[config.mk]
export PLATFORM = asap7
export DESIGN_NAME = change_event_monitor
export DESIGN_NICKNAME = d
export VERILOG_FILES = /design/src/rtl/change_event_monitor.sv
export SDC_FILE = /design/constraint.sdc
export NUM_CORES = 1
export LEC_CHECK = 0
export BUFFER_PORTS_ARGS = -buffer_cell BUFx4_ASAP7_75t_R
export CAP_MARGIN = 20
export CORE_MARGIN = 1
export CORE_UTILIZATION = 65
export CORNER = BC
export DETAILED_ROUTE_END_ITERATION = 10
export PLACE_DENSITY = 0.86
export SYNTH_ARGS = -nofsm -noshare
export SYNTH_HDL_FRONTEND = slang
export SYNTH_SLANG_ARGS = --single-unit
[constraint.sdc]
# times in ps, capacitances in fF
create_clock -name clk -period 470 [get_ports clk]
set_clock_uncertainty 20 [all_clocks]
set_input_delay 94 -clock clk [delete_from_list [all_inputs] [get_ports clk]]
set_output_delay 94 -clock clk [all_outputs]
set_load 5 [all_outputs]
[src/rtl/change_event_monitor.sv]
// Watches a bus for value changes and queues timestamped change events
// (new value, changed-bit mask, time) in a first-word-fall-through FIFO.
module change_event_monitor #(
   parameter int unsigned DATA_W = 5,
   parameter int unsigned DEPTH  = 4,
   parameter int unsigned TS_W   = 16
) (
   input  logic                     clk,
   input  logic                     rst_n,
   input  logic                     en,
   input  logic [DATA_W-1:0]        in_data,
   output logic                     evt_valid,
   input  logic                     evt_ready,
   output logic [DATA_W-1:0]        evt_data,
   output logic [DATA_W-1:0]        evt_mask,
   output logic [TS_W-1:0]          evt_time,
   output logic [$clog2(DEPTH):0]   count,
   output logic                     overflow,
   input  logic                     clr_ovf
);

   localparam int unsigned PTR_W = $clog2(DEPTH);
   localparam int unsigned CNT_W = PTR_W + 1;
   localparam logic [CNT_W-1:0] FULL_CNT = CNT_W'(DEPTH);

   typedef struct packed {
      logic [DATA_W-1:0] data;
      logic [DATA_W-1:0] mask;
      logic [TS_W-1:0]   ts;
   } evt_t;

   evt_t              mem [DEPTH];
   logic [PTR_W-1:0]  wr_ptr;
   logic [PTR_W-1:0]  rd_ptr;
   logic [TS_W-1:0]   ts;
   logic [DATA_W-1:0] prev;
   logic              armed;

   logic              change_c;
   logic              pop_c;
   logic              push_c;
   logic              drop_c;
   logic [CNT_W-1:0]  count_nxt_c;
   evt_t              wr_entry_c;

   // Event detection and FIFO occupancy bookkeeping; a pop frees room for a same-edge push.
   always_comb begin
      change_c    = en && armed && (in_data != prev);
      pop_c       = (count != '0) && evt_ready;
      push_c      = change_c && ((count != FULL_CNT) || pop_c);
      drop_c      = change_c && !push_c;
      wr_entry_c  = '{data: in_data, mask: in_data ^ prev, ts: ts};
      count_nxt_c = count;
      case ({push_c, pop_c})
         2'b10:   count_nxt_c = count + CNT_W'(1);
         2'b01:   count_nxt_c = count - CNT_W'(1);
         default: count_nxt_c = count;
      endcase
   end

   // Sampling state: timestamp, previous bus value and arm flag.
   always_ff @(posedge clk or negedge rst_n) begin
      if (!rst_n) begin
         ts    <= '0;
         prev  <= '0;
         armed <= 1'b0;
      end else if (en) begin
         ts    <= ts + TS_W'(1);
         prev  <= in_data;
         armed <= 1'b1;
      end
   end

   always_ff @(posedge clk or negedge rst_n) begin
      if (!rst_n) begin
         for (int i = 0; i < int'(DEPTH); i++) mem[i] <= '0;
      end else if (push_c) begin
         mem[wr_ptr] <= wr_entry_c;
      end
   end

   // Pointers wrap naturally since DEPTH is a power of two.
   always_ff @(posedge clk or negedge rst_n) begin
      if (!rst_n) begin
         wr_ptr    <= '0;
         rd_ptr    <= '0;
         count     <= '0;
         evt_valid <= 1'b0;
      end else begin
         if (push_c) wr_ptr <= wr_ptr + PTR_W'(1);
         if (pop_c)  rd_ptr <= rd_ptr + PTR_W'(1);
         count     <= count_nxt_c;
         evt_valid <= (count_nxt_c != '0);
      end
   end

   // A drop on the same edge as a clear keeps the flag set.
   always_ff @(posedge clk or negedge rst_n) begin
      if (!rst_n) begin
         overflow <= 1'b0;
      end else if (drop_c) begin
         overflow <= 1'b1;
      end else if (clr_ovf) begin
         overflow <= 1'b0;
      end
   end

   assign evt_data = mem[rd_ptr].data;
   assign evt_mask = mem[rd_ptr].mask;
   assign evt_time = mem[rd_ptr].ts;

endmodule

==> Word level (Yosys, flattened, before mapping) <==
Cells that the tools add are included.
{ "word_totals": {"regBits": 135, "latch_bits": 0, "ram_bits": 0, "romBits": 0, "input_bits": 10, "out_inout_bits": 31, "memories": 0} }
{ "op_classes": {"n_addsub": 5, "mul": 0, "div": 0, "magnitude_cmp": 3, "eq_ne": 4, "n_shift": 0, "n_mux": 9, "bitwise": 3, "reduce_logical": 11} }
{ "op_table": {"columns": ["operator", "count"], "rows": [
  ["$bwmux W104", 1],
  ["$mux W26", 3],
  ["$bmux W26 S2", 1],
  ["$demux W26 S2", 1],
  ["$add A16 B1 Y16 const B", 1],
  ["$ge A3 B3 Y1 const B", 2],
  ["$logic_and A1 B1 Y1", 6],
  ["$not A2 Y3", 2],
  ["$pmux W3 S2", 1],
  ["$reduce_bool A3 Y1", 2],
  ["$ne A5 B5 Y1", 1],
  ["$xor A5 B5 Y5", 1],
  ["$add A2 B1 Y2 const B", 2],
  ["$add A3 B1 Y3 const B", 1],
  ["$lt A3 B1 Y1 const B", 1],
  ["$ne A3 B3 Y1 const B", 1],
  ["$sub A3 B1 Y3 const B", 1],
  ["$eq A2 B1 Y1 const B", 1],
  ["$eq A2 B2 Y1 const B", 1],
  ["$mux W1", 2],
  ["$reduce_bool A2 Y1", 1],
  ["$logic_not A1 Y1", 1],
  ["$logic_or A1 B1 Y1", 1]
]} }

==> Depth between registers and ports, before layout <==
Gate-level depths: netlist (run 1).
{ "depth": {"ltp_word": 7, "mapped_depth": 7} }

==> Least setup slack after synthesis (run 1) <==
OpenSTA, ideal clock, no wires.
{ "synth_timing": {"path_type": "in2reg", "start": "in in_data[4]", "end": "reg mem[87] in the netlist's numbering", "arrival_time_ps": 247.3, "t_required_ps": 435.3, "slack_ps": 188.1, "cell_stages": 7, "path_cell_list": "XNOR2x2 > OR5x1 > BUFx3 > AND5x2 > BUFx3 > NAND2x1 > OA21x2"} }
{ "synth_via": {"elab_chain_cells": 3} }
{ "synth_rtl": {"columns": ["item", "line_no", "text"], "rows": [
  ["start, declared", "11", "input logic [DATA_W-1:0] in_data,"],
  ["$ne A5 B5 Y1", "48", "change_c = en && armed && (in_data != prev);"],
  ["$logic_and A1 B1 Y1", "48", null],
  ["$logic_and A1 B1 Y1", "50", "push_c = change_c && ((count != FULL_CNT) || pop_c);"],
  ["end signal, assigned by index", "78", "mem[wr_ptr] <= wr_entry_c;"],
  ["end, declared", "32", "evt_t mem [DEPTH];"]
]} }
No other way between the ends.
A chain may end at the register's enable or synchronous reset.

==> Final worst setup path (run 1) <==
{ "layout_timing": {"start": "reg rd_ptr[0]", "end": "out evt_time[6]"} }
{ "layout_via": {"elab_chain_cells": 4} }
{ "layout_rtl": {"columns": ["item", "line_no", "text"], "rows": [
  ["start, declared", "34", "logic [PTR_W-1:0] rd_ptr;"],
  ["start signal, assigned", "91", "if (pop_c) rd_ptr <= rd_ptr + PTR_W'(1);"],
  ["$not A2 Y3 (not written as such)", "110", "assign evt_time = mem[rd_ptr].ts;"],
  ["$bmux W26 S2", "110", null],
  ["$mux W26 (not written as such)", "110", null],
  ["$mux W26", null, null],
  ["end, declared", "16", "output logic [TS_W-1:0] evt_time,"]
]} }
No other way between the ends. The select of a mux whose other input is x is not followed.

==> results of run 1 <==
worst paths after layout:
| check | startpoint | end | cells after the start | slack (ps) |
|---|---|---|---|---|
| worst max-delay path | rd_ptr[0] | evt_time[6] | 5 | 58 |
| worst min-delay path | mem[56] | mem[56] | 1 | 19 |
| worst max register to register | prev[2] | mem[11] | 5 | 171 |
| worst min register to register | mem[56] | mem[56] | 1 | 19 |
| max in group asynchronous | rst_n | mem[30] | 2 | 304 |
| min in group asynchronous | rst_n | mem[16] | 1 | 27 |
area by class of cell:
class                   instances  area share
repair buffers                 47      0.0421
tie cells                     135      0.0505
clock buffers                  31      0.0460
well taps                      92      0.0229
flip-flops and latches        135       0.438
multi-input cells             437       0.376
inverters                      65      0.0243
cell families (layout without fill, tap and decap cells):
family	Yosys count	after routing	share of synthesized area
compound gates	198	198	0.196
xor+xnor	27	27	0.0423
buf+inv	117	143	0.0687
flops	135	135	0.500
other cells	1	135	0.000428
simple gates	212	212	0.192
power by group:
part           switching [mW]  internal, mW  total, mW
logic                   0.608         0.616       1.22
registers               0.175         0.722      0.897
clock network           0.159         0.307      0.466
stage by stage:
step                      worst slack [ps]  cells  cell area [sq um]  hold slack (ps)
after CTS                             62.7    941                117             20.0
after floorplan                        188    824                108             18.4
after global placement                 123    910                111             19.3
after global routing                  49.5    942                117             20.4
after detailed placement               119    910                111             19.8
final                                 58.3    942                117             19.5
routing by layer:
| layer | up-vias | global-route usage | wire length [microns] |
|---|---|---|---|
| M2 | 3606 | 0.254 | 594 |
| M7 | - | 0 | 0 |
| M6 | 0 | 0 | 0 |
| M4 | 47 | 0.0302 | 232 |
| M3 | 486 | 0.220 | 906 |
| M5 | 0 | 0.0294 | 42 |
| M1 | 2398 | - | - |
Yosys cell counts, drive strengths merged (2+ instances only):
master / n / area [sq um]
DFFASRHQN: 135 / 51.2
AO21: 92 / 8.12
NAND2: 71 / 6.27
INV: 65 / 2.84
AND2: 59 / 5.16
BUF: 52 / 4.18
NOR2: 51 / 4.46
OA21: 38 / 3.88
AOI21: 33 / 3.85
OA211: 26 / 3.03
XNOR2: 14 / 2.25
XOR2: 13 / 2.08
OR3: 11 / 0.962
OAI21: 6 / 0.700
AND5: 5 / 1.28
OR2: 5 / 0.437
OR4: 4 / 0.408
OR5: 3 / 0.350
AND3: 2 / 0.175
state kept, by name (all words and copies together), names as in the netlist:
signal     cells
armed          1
count          3
evt_valid      1
mem          104
overflow       1
prev           5
rd_ptr         2
ts            16
wr_ptr         2
==> results.md, run 1 <==
- Sequential cell area fraction in the yosys report: 0.500
- Clock Tree Buf Depth: 2
- Ports: 41
- Gate Count Post-Synth: 690
- Post-cts resize count: 0
- WP data required: 356 ps
- Sum of negative setup slack: 0 ps
- Skew-Pair Late Insertion Delay: 62 ps
- Gpl congestion: 0.524
- Worst path max stage delay: 87 ps
- Synth Flop Type: DFFASRHQNx1
- Tcrit/Tclk final: 0.876
- Total CTS buffers: 17
- Layout area overhead: 14.3%
- Largest net degree at the start of global routing: 127
- Initial drt markers: 205
- Post-route core utilization: 0.755
- Sink Count: 135
- Pwr dens: 22,100 nW/um^2
- Dpl hpwl: 1160 microns
- Post-route ant nets: 0
- Vias per Instance: 6.94
- Routed vias: 6,537
- GRT Util Overall: 0.109
- Gate family responsible for the most delay along the worst path: flip-flops
- Clock transition at the registers of the reported paths: 11 ps
- Multi-input logic area: 44.0 sq um
- Final Hold Vio Count: 0
- Most frequent cells in the layout: 135 x DFFASRHQNx1, 135 x TIEHIx1, 87 x AO21x1
- Width of the die: 14.5 microns
- Synthesis-stage register bit count: 135
- Tot Pwr: 2.59 mW
- Core area: 155 sq um
- Critical-path top delay cell: DFFASRHQNx1
- Max Freq: 2430 MHz
- Die height: 14.5 microns
- Min cycle time layout: 412 ps
- Layout cell share with drive strength beyond 1: 0.288
- Async SR Flop Fraction: 1.00
- Post-CTS Setup Bufs: 0
- Global-route wire length before repair: 2970 microns
- Final count of negative-setup-slack endpoints: 0
- CTS Root Cell: BUFx4
- Synth warnings: 1
- Drt pass-1 iters: 4
- Yosys cell types: 30
- Startpoint Class: flop
- Worst-path fanout max: 36
- Reg area: 51.2 sq um
- Total wire length: 1780 microns
- Fin. max-slew vios: 0
- Fillers: 729
- Leakage: 58.2 nW
- H-tree level count: 4
- CTS Hold Bufs: 0
- Vias in the first global route: 6,272
- Initial core utilization: 0.660
- Crit path DAT: 298 ps
- Worst-path cell chain: BUFx3 > NAND2x1 > OA211x2 > AO21x1 > BUFx4
- Num rows: 46
- DRC errors left: 0
- Die ar.: 211 sq um
- Worst Tran Pin Value: 151 ps
- Status: finished, final reports clean
- Syn Area/Cell: 0.148 sq um
- # nets final: 848
- RSZ-0062 raised after global routing: false
- Wire per inst: 1.89 microns
- Mapped Area: 102 sq um
- Slew HR: 0.529
- Buf/Inv on CP: 2
- Worst setup path category: flop to output pin
- PortBufs: 40
- MaxCap Viol Count: 0
- Inserted Diodes: 0
- Critical Path End Type: output pin
- CTS tree: built
- Grt ovf: 0
- Worst vdd ir: 4.79 mV
- Hold crit path type: flop to flop
Note: power is estimated with default switching activity, not from simulation.
==> inputs of run 2 (changes only) <==
--- a/config.mk
+++ b/config.mk
@@ -5,7 +5,7 @@
 export SDC_FILE = /design/constraint.sdc
 export NUM_CORES = 1
 export LEC_CHECK = 0
-export BUFFER_PORTS_ARGS = -buffer_cell BUFx4_ASAP7_75t_R
+export BUFFER_PORTS_ARGS = -buffer_cell BUFx2_ASAP7_75t_R
 export CAP_MARGIN = 20
 export CORE_MARGIN = 1
 export CORE_UTILIZATION = 65
==> run 2 against run 1 <==
  * Non-clock buffer count unchanged
  * Core utilization decreased by 0.72 points
  * Clock power decreased by 1%
  * Critical path type unchanged
==> results.md, run 2 (synthesized netlist as in run 1, its figures left out) <==
- Worst-path fanout max: 64 (was 36)
- CTS Hold Bufs: 0 (unchanged)
- Routed vias: 6,505 (was 6,537)
- CP most frequent cell: AO21x1
- Crit path DAT: 271 ps (was 298 ps)
- Slew HR: 0.468 (was 0.529)
- Num rows: 46 (unchanged)
- Gpl congestion: 0.524 (about the same)
- Pre-CTS WS: 118 ps (was 119 ps)
- Wire per inst: 1.87 microns (was 1.89 microns)
- DRC errors left: 0 (unchanged)
- MaxCap Viol Count: 0 (unchanged)
- Max Freq: 2600 MHz (was 2430 MHz)
- Post-CTS Setup Bufs: 0 (unchanged)
- Sum of negative setup slack: 0 ps (unchanged)
- Hold crit path type: input port to async pin (was flop to flop)
- Width of the die: 14.5 microns (unchanged)
- Largest net degree at the start of global routing: 65 (was 127)
- Vias in the first global route: 6,084 (was 6,272)
- Post-route ant nets: 0 (unchanged)
- Critical-path top delay cell: BUFx3 (was DFFASRHQNx1)
- Die ar.: 211 sq um (unchanged)
- R2R Path End: mem[87] (was mem[11])
- Worst setup path category: flop to output pin (unchanged)
- Initial drt markers: 145 (was 205)
- Worst setup path endpoint: evt_time[12] (was evt_time[6])
- Skew-Pair Late Insertion Delay: 61 ps (was 62 ps)
- Worst path max stage delay: 53 ps (was 87 ps)
- H-tree level count: 4 (unchanged)
- Core area: 155 sq um (unchanged)
- PortBufs: 40 (unchanged)
- CP startpoint: rd_ptr[0] (unchanged)
- Total CTS buffers: 17 (unchanged)
- Grt ovf: 0 (unchanged)
- RSZ-0062 raised after global routing: false (unchanged)
- Drt pass-1 iters: 3 (was 4)
- Final Hold Vio Count: 0 (unchanged)
- Clock transition at the registers of the reported paths: 11 ps (about the same)
- Setup WS post-layout: 85.4 ps (was 58.3 ps)
- Fin. max-slew vios: 0 (unchanged)
- Startpoint Class: flop (unchanged)
- Tcrit/Tclk final: 0.818 (was 0.876)
- Layout cell share with drive strength beyond 1: 0.289 (was 0.288)
- CTS tree: built (unchanged)
- Post-cts resize count: 0 (unchanged)
- Global-route wire length before repair: 2920 microns (was 2970 microns)
- Largest Register: mem (unchanged)
- Initial core utilization: 0.660 (unchanged)
- Pwr dens: 21,800 nW/um^2 (was 22,100 nW/um^2)
- Die height: 14.5 microns (unchanged)
- Most frequent cells in the layout: 135 x DFFASRHQNx1, 135 x TIEHIx1, 87 x AO21x1 (unchanged)
- Min cycle time layout: 385 ps (was 412 ps)
- Biggest regs: mem (104), ts (16), prev (5) (unchanged)
- CTS Root Cell: BUFx4 (unchanged)
- Leakage: 57.0 nW (was 58.2 nW)
- Inserted Diodes: 0 (unchanged)
- Vias per Instance: 6.90 (was 6.94)
- CP Depth: 5 (unchanged)
- Final count of negative-setup-slack endpoints: 0 (unchanged)
- Layout area overhead: 13.3% (was 14.3%)
- Register-to-register setup slack: 171 ps (about the same)
- Dpl hpwl: 1190 microns (was 1160 microns)
- Critical R2R Launch: prev[4] (was prev[2])
- GRT Util Overall: 0.107 (was 0.109)
- Cells on worst reg2reg path: 5 (unchanged)
- Total wire length: 1770 microns (was 1780 microns)
- Status: finished, final reports clean (unchanged)
- Gate family responsible for the most delay along the worst path: buffers and inverters (was flip-flops)
- Worst-path cell chain: BUFx3 > NOR2x1 > AO21x1 > AO21x1 > BUFx2 (was BUFx3 > NAND2x1 > OA211x2 > AO21x1 > BUFx4)
- Clock Tree Buf Depth: 2 (unchanged)
- Critical Path End Type: output pin (unchanged)
- Ports: 41 (unchanged)
- Buf/Inv on CP: 2 (unchanged)
- Max FFs per register: 104 (unchanged)
- Worst Tran Pin Value: 170 ps (was 151 ps)
- Worst vdd ir: 7.97 mV (was 4.79 mV)
- # nets final: 848 (unchanged)
- Sink Count: 135 (unchanged)
- WP data required: 356 ps (about the same)
-- run 2: stage by stage --
step                      hold slack (ps)   util  power, mW  cells  cell area (sq um)
after CTS                            18.8  0.748       2.53    943                116
after floorplan                      18.4      -       1.90    824                108
final                                18.1  0.748       2.53    943                116
after detailed placement             19.8  0.713       2.07    911                110
after global routing                 15.4  0.748       2.60    943                116
after global placement               19.3  0.711       2.04    910                110
-- run 2: how the worst min path moves through the flow --
| stage | start | to | cells past startpoint |
|---|---|---|---|
| 5_1_grt | rst_n | mem[99] | 1 |
| 3_3_place_gp | mem[29] | mem[29] | 1 |
| 6_report | rst_n | mem[99] | 1 |
| 4_1_cts | rst_n | mem[99] | 1 |
| 3_5_place_dp | mem[38] | mem[38] | 1 |
| 2_1_floorplan | mem[31] | mem[31] | 1 |
-- run 2: routing by layer --
metal	wire length, microns	vias to the layer above	global-route usage
M6	0	0	0
M2	593	3636	0.248
M4	205	41	0.0255
M5	39	0	0.0298
M3	927	429	0.220
M7	0	-	0
M1	-	2399	-
-- run 2: cell type report --
cell class | count | area (sq um)
Sequential cell | 135 | 51.2
Tap cell | 92 | 2.68
Inverter | 65 | 2.84
Clock inverter | 5 | 0.394
Tie cell | 135 | 5.90
Timing Repair Buffer | 47 | 3.83
Fill cell | 751 | 39.1
Multi-Input combinational cell | 437 | 44.0
Clock buffer | 27 | 4.97
-- run 2: report_power, final --
| group | switching, mW | internal (mW) | leakage, nW | total [mW] |
|---|---|---|---|---|
| Combinational | 0.619 | 0.562 | 35.9 | 1.18 |
| Clock | 0.168 | 0.292 | 4.87 | 0.460 |
| Sequential | 0.165 | 0.721 | 16.2 | 0.886 |
| Total | 0.952 | 1.58 | 57.0 | 2.53 |
==> inputs of run 3 (changes only) <==
--- a/config.mk
+++ b/config.mk
@@ -8,10 +8,10 @@
 export BUFFER_PORTS_ARGS = -buffer_cell BUFx2_ASAP7_75t_R
 export CAP_MARGIN = 20
 export CORE_MARGIN = 1
-export CORE_UTILIZATION = 65
+export CORE_UTILIZATION = 61
 export CORNER = BC
 export DETAILED_ROUTE_END_ITERATION = 10
-export PLACE_DENSITY = 0.86
+export PLACE_DENSITY = 0.81
 export SYNTH_ARGS = -nofsm -noshare
 export SYNTH_HDL_FRONTEND = slang
 export SYNTH_SLANG_ARGS = --single-unit
==> constraint.sdc (replaced) <==
# times in ps, capacitances in fF
create_clock -name clk -period 375 [get_ports clk]
set_clock_uncertainty 20 [all_clocks]
set_input_delay 75 -clock clk [delete_from_list [all_inputs] [get_ports clk]]
set_output_delay 75 -clock clk [all_outputs]
set_load 5 [all_outputs]
==> run 3 against run 2 <==
  * Sequential power is 25% higher
  * Design area hardly changed
  * Sequential share of layout area hardly changed
  * Cell count is 0.32% higher
  * Combinational power is 26% higher
  * Wire length is 2.8% higher
  * Sequential cell count stayed put
  * Global-route usage is 0.52 points lower
  * Critical endpoint is now evt_time[11]
  * Worst setup slack worse by 83 ps
  * Largest power group unchanged
  * Critical path type unchanged
  * Worst hold slack worse by 7.6 ps
  * Register-to-register slack worse by 82 ps
==> results.md, run 3 (synthesized netlist as in run 1, its figures left out) <==
- Tcrit/Tclk final: 0.994
- CTS Root Cell: BUFx4 (unchanged)
- Dpl hpwl: 1190 microns (about the same)
- Wire per inst: 1.92 microns (was 1.87 microns)
- Post-route ant nets: 0 (unchanged)
- Status: finished, final reports clean (unchanged)
- CTS tree: built (unchanged)
- Fin. max-slew vios: 0 (unchanged)
- Pwr dens: 27,300 nW/um^2 (was 21,800 nW/um^2)
- Grt ovf: 0 (unchanged)
- RSZ-0062 raised after global routing: false (unchanged)
- Width of the die: 14.9 microns (was 14.5 microns)
- Slew HR: 0.416 (was 0.468)
- Post-route core utilization: 0.708 (was 0.748)
- Hold Slack: 10.4 ps (was 18.1 ps)
- DRC errors left: 0 (unchanged)
- Clock transition at the registers of the reported paths: 10 ps (was 11 ps)
- Max Freq: 2680 MHz
- Gpl congestion: 0.566 (was 0.524)
- # nets final: 852 (was 848)
- Post-CTS Setup Bufs: 0 (unchanged)
- Initial core utilization: 0.624 (was 0.660)
- Largest net degree at the start of global routing: 89 (was 65)
- Multi-input logic area: 44.0 sq um (unchanged)
- Startpoint Class: flop (unchanged)
- Vias per Instance: 6.95 (was 6.90)
- Vias in the first global route: 5,974 (was 6,084)
- Total CTS buffers: 17 (unchanged)
- Initial drt markers: 214 (was 145)
- Post-cts resize count: 0 (unchanged)
- Max FFs per register: 104 (unchanged)
- Total wire length: 1820 microns (was 1770 microns)
- Worst setup path category: flop to output pin (unchanged)
- Biggest regs: mem (104), ts (16), prev (5) (unchanged)
- Layout cell share with drive strength beyond 1: 0.290 (was 0.289)
- Min cycle time layout: 373 ps
- GRT Util Overall: 0.102 (was 0.107)
- CTS Hold Bufs: 0 (unchanged)
- Worst Tran Pin Value: 187 ps (was 170 ps)
- Critical R2R Launch: prev[2] (was prev[4])
- Routed wl M4: 214 microns (was 205 microns)
- Inserted Diodes: 0 (unchanged)
- Routed vias: 6,577 (was 6,505)
- H-tree level count: 4 (unchanged)
- CP startpoint: rd_ptr[0] (unchanged)
- Sink Count: 135 (unchanged)
- M2 Wirelength: 650 microns (was 593 microns)
- Drt pass-1 iters: 4 (was 3)
- Core area: 164 sq um (was 155 sq um)
- Crit path DAT: 278 ps (was 271 ps)
- Global-route wire length before repair: 2950 microns (was 2920 microns)
- Skew-Pair Late Insertion Delay: 61 ps (about the same)
- Reg area: 51.2 sq um (unchanged)
- Hold crit path type: input port to async pin (unchanged)
- Ports: 41 (unchanged)
- Worst vdd ir: 6.98 mV (was 7.97 mV)
- WP data required: 280 ps (was 356 ps)
- Largest Register: mem (unchanged)
- Most frequent cells in the layout: 135 x DFFASRHQNx1, 135 x TIEHIx1, 87 x AO21x1 (unchanged)
- Sum of negative setup slack: 0 ps (unchanged)
- Num rows: 47 (was 46)
- Worst-path fanout max: 88 (was 64)
- PortBufs: 40 (unchanged)
- Fillers: 791 (was 751)
- Critical Path End Type: output pin (unchanged)
- DR WL M3: 909 microns (was 927 microns)
- Die height: 14.9 microns (was 14.5 microns)
- Layout area overhead: 13.4% (was 13.3%)
- MaxCap Viol Count: 0 (unchanged)
- Leakage: 57.1 nW (was 57.0 nW)
- Final count of negative-setup-slack endpoints: 0 (unchanged)
- Clock Tree Buf Depth: 2 (unchanged)
- Final Hold Vio Count: 0 (unchanged)
- Die ar.: 223 sq um (was 211 sq um)
[run 3: cell count changes in the layout (fill, tap and decap cells not counted), sizes merged]
cell,previous run,this run
BUF,74,79
INV,70,66
[run 3: worst paths after layout]
check	slack (ps)	endpoint	cells past startpoint
worst min-delay path	10	mem[87]	1
worst min register to register	20	mem[62]	1
max in group asynchronous	231	mem[34]	2
min in group clk	11	overflow	3
worst max register to register	90	mem[35]	5
worst max-delay path	2	evt_time[11]	5
[run 3: routing by layer]
| metal | GRT usage | share of wire | vias up |
|---|---|---|---|
| M3 | 0.205 | 0.50 | 466 |
| M6 | 0 | 0 | 0 |
| M2 | 0.242 | 0.36 | 3666 |
| M7 | 0 | 0 | - |
| M5 | 0.0263 | 0.023 | 0 |
| M4 | 0.0276 | 0.12 | 41 |
| M1 | - | - | 2404 |
[run 3: final cells by class]
class                      count  area share
clock buffer                  28      0.0440
clock inverter                 1    0.000629
inverter                      65      0.0245
multi-input combinational    437       0.380
sequential                   135       0.441
tap                           94      0.0236
tie                          135      0.0509
timing repair buffer          51      0.0351
[run 3: worst max-delay path, cell delays in order, from the launching register on]
cell,delay [ps]
DFFASRHQNx1,46
BUFx6f,27
NAND2x1,33
OA211x2,24
AO21x1,12
BUFx2,19
[run 3: where the power goes]
group          internal (mW)  leakage [nW]  switching (mW)
clock network          0.369          4.76           0.200
logic                  0.708          36.2           0.777
registers              0.905          16.2           0.207
[run 3: metrics by stage]
| step | total power, mW | setup WS, ps | instance area (sq um) | cells |
|---|---|---|---|---|
| 3_5_place_dp | 2.60 | 52.5 | 111 | 917 |
| 5_1_grt | 3.26 | 4.98 | 116 | 946 |
| 3_3_place_gp | 2.57 | 53.8 | 111 | 917 |
| 6_report | 3.17 | 2.09 | 116 | 946 |
| 2_1_floorplan | 2.38 | 112 | 108 | 824 |
| 4_1_cts | 3.16 | 22.0 | 116 | 946 |
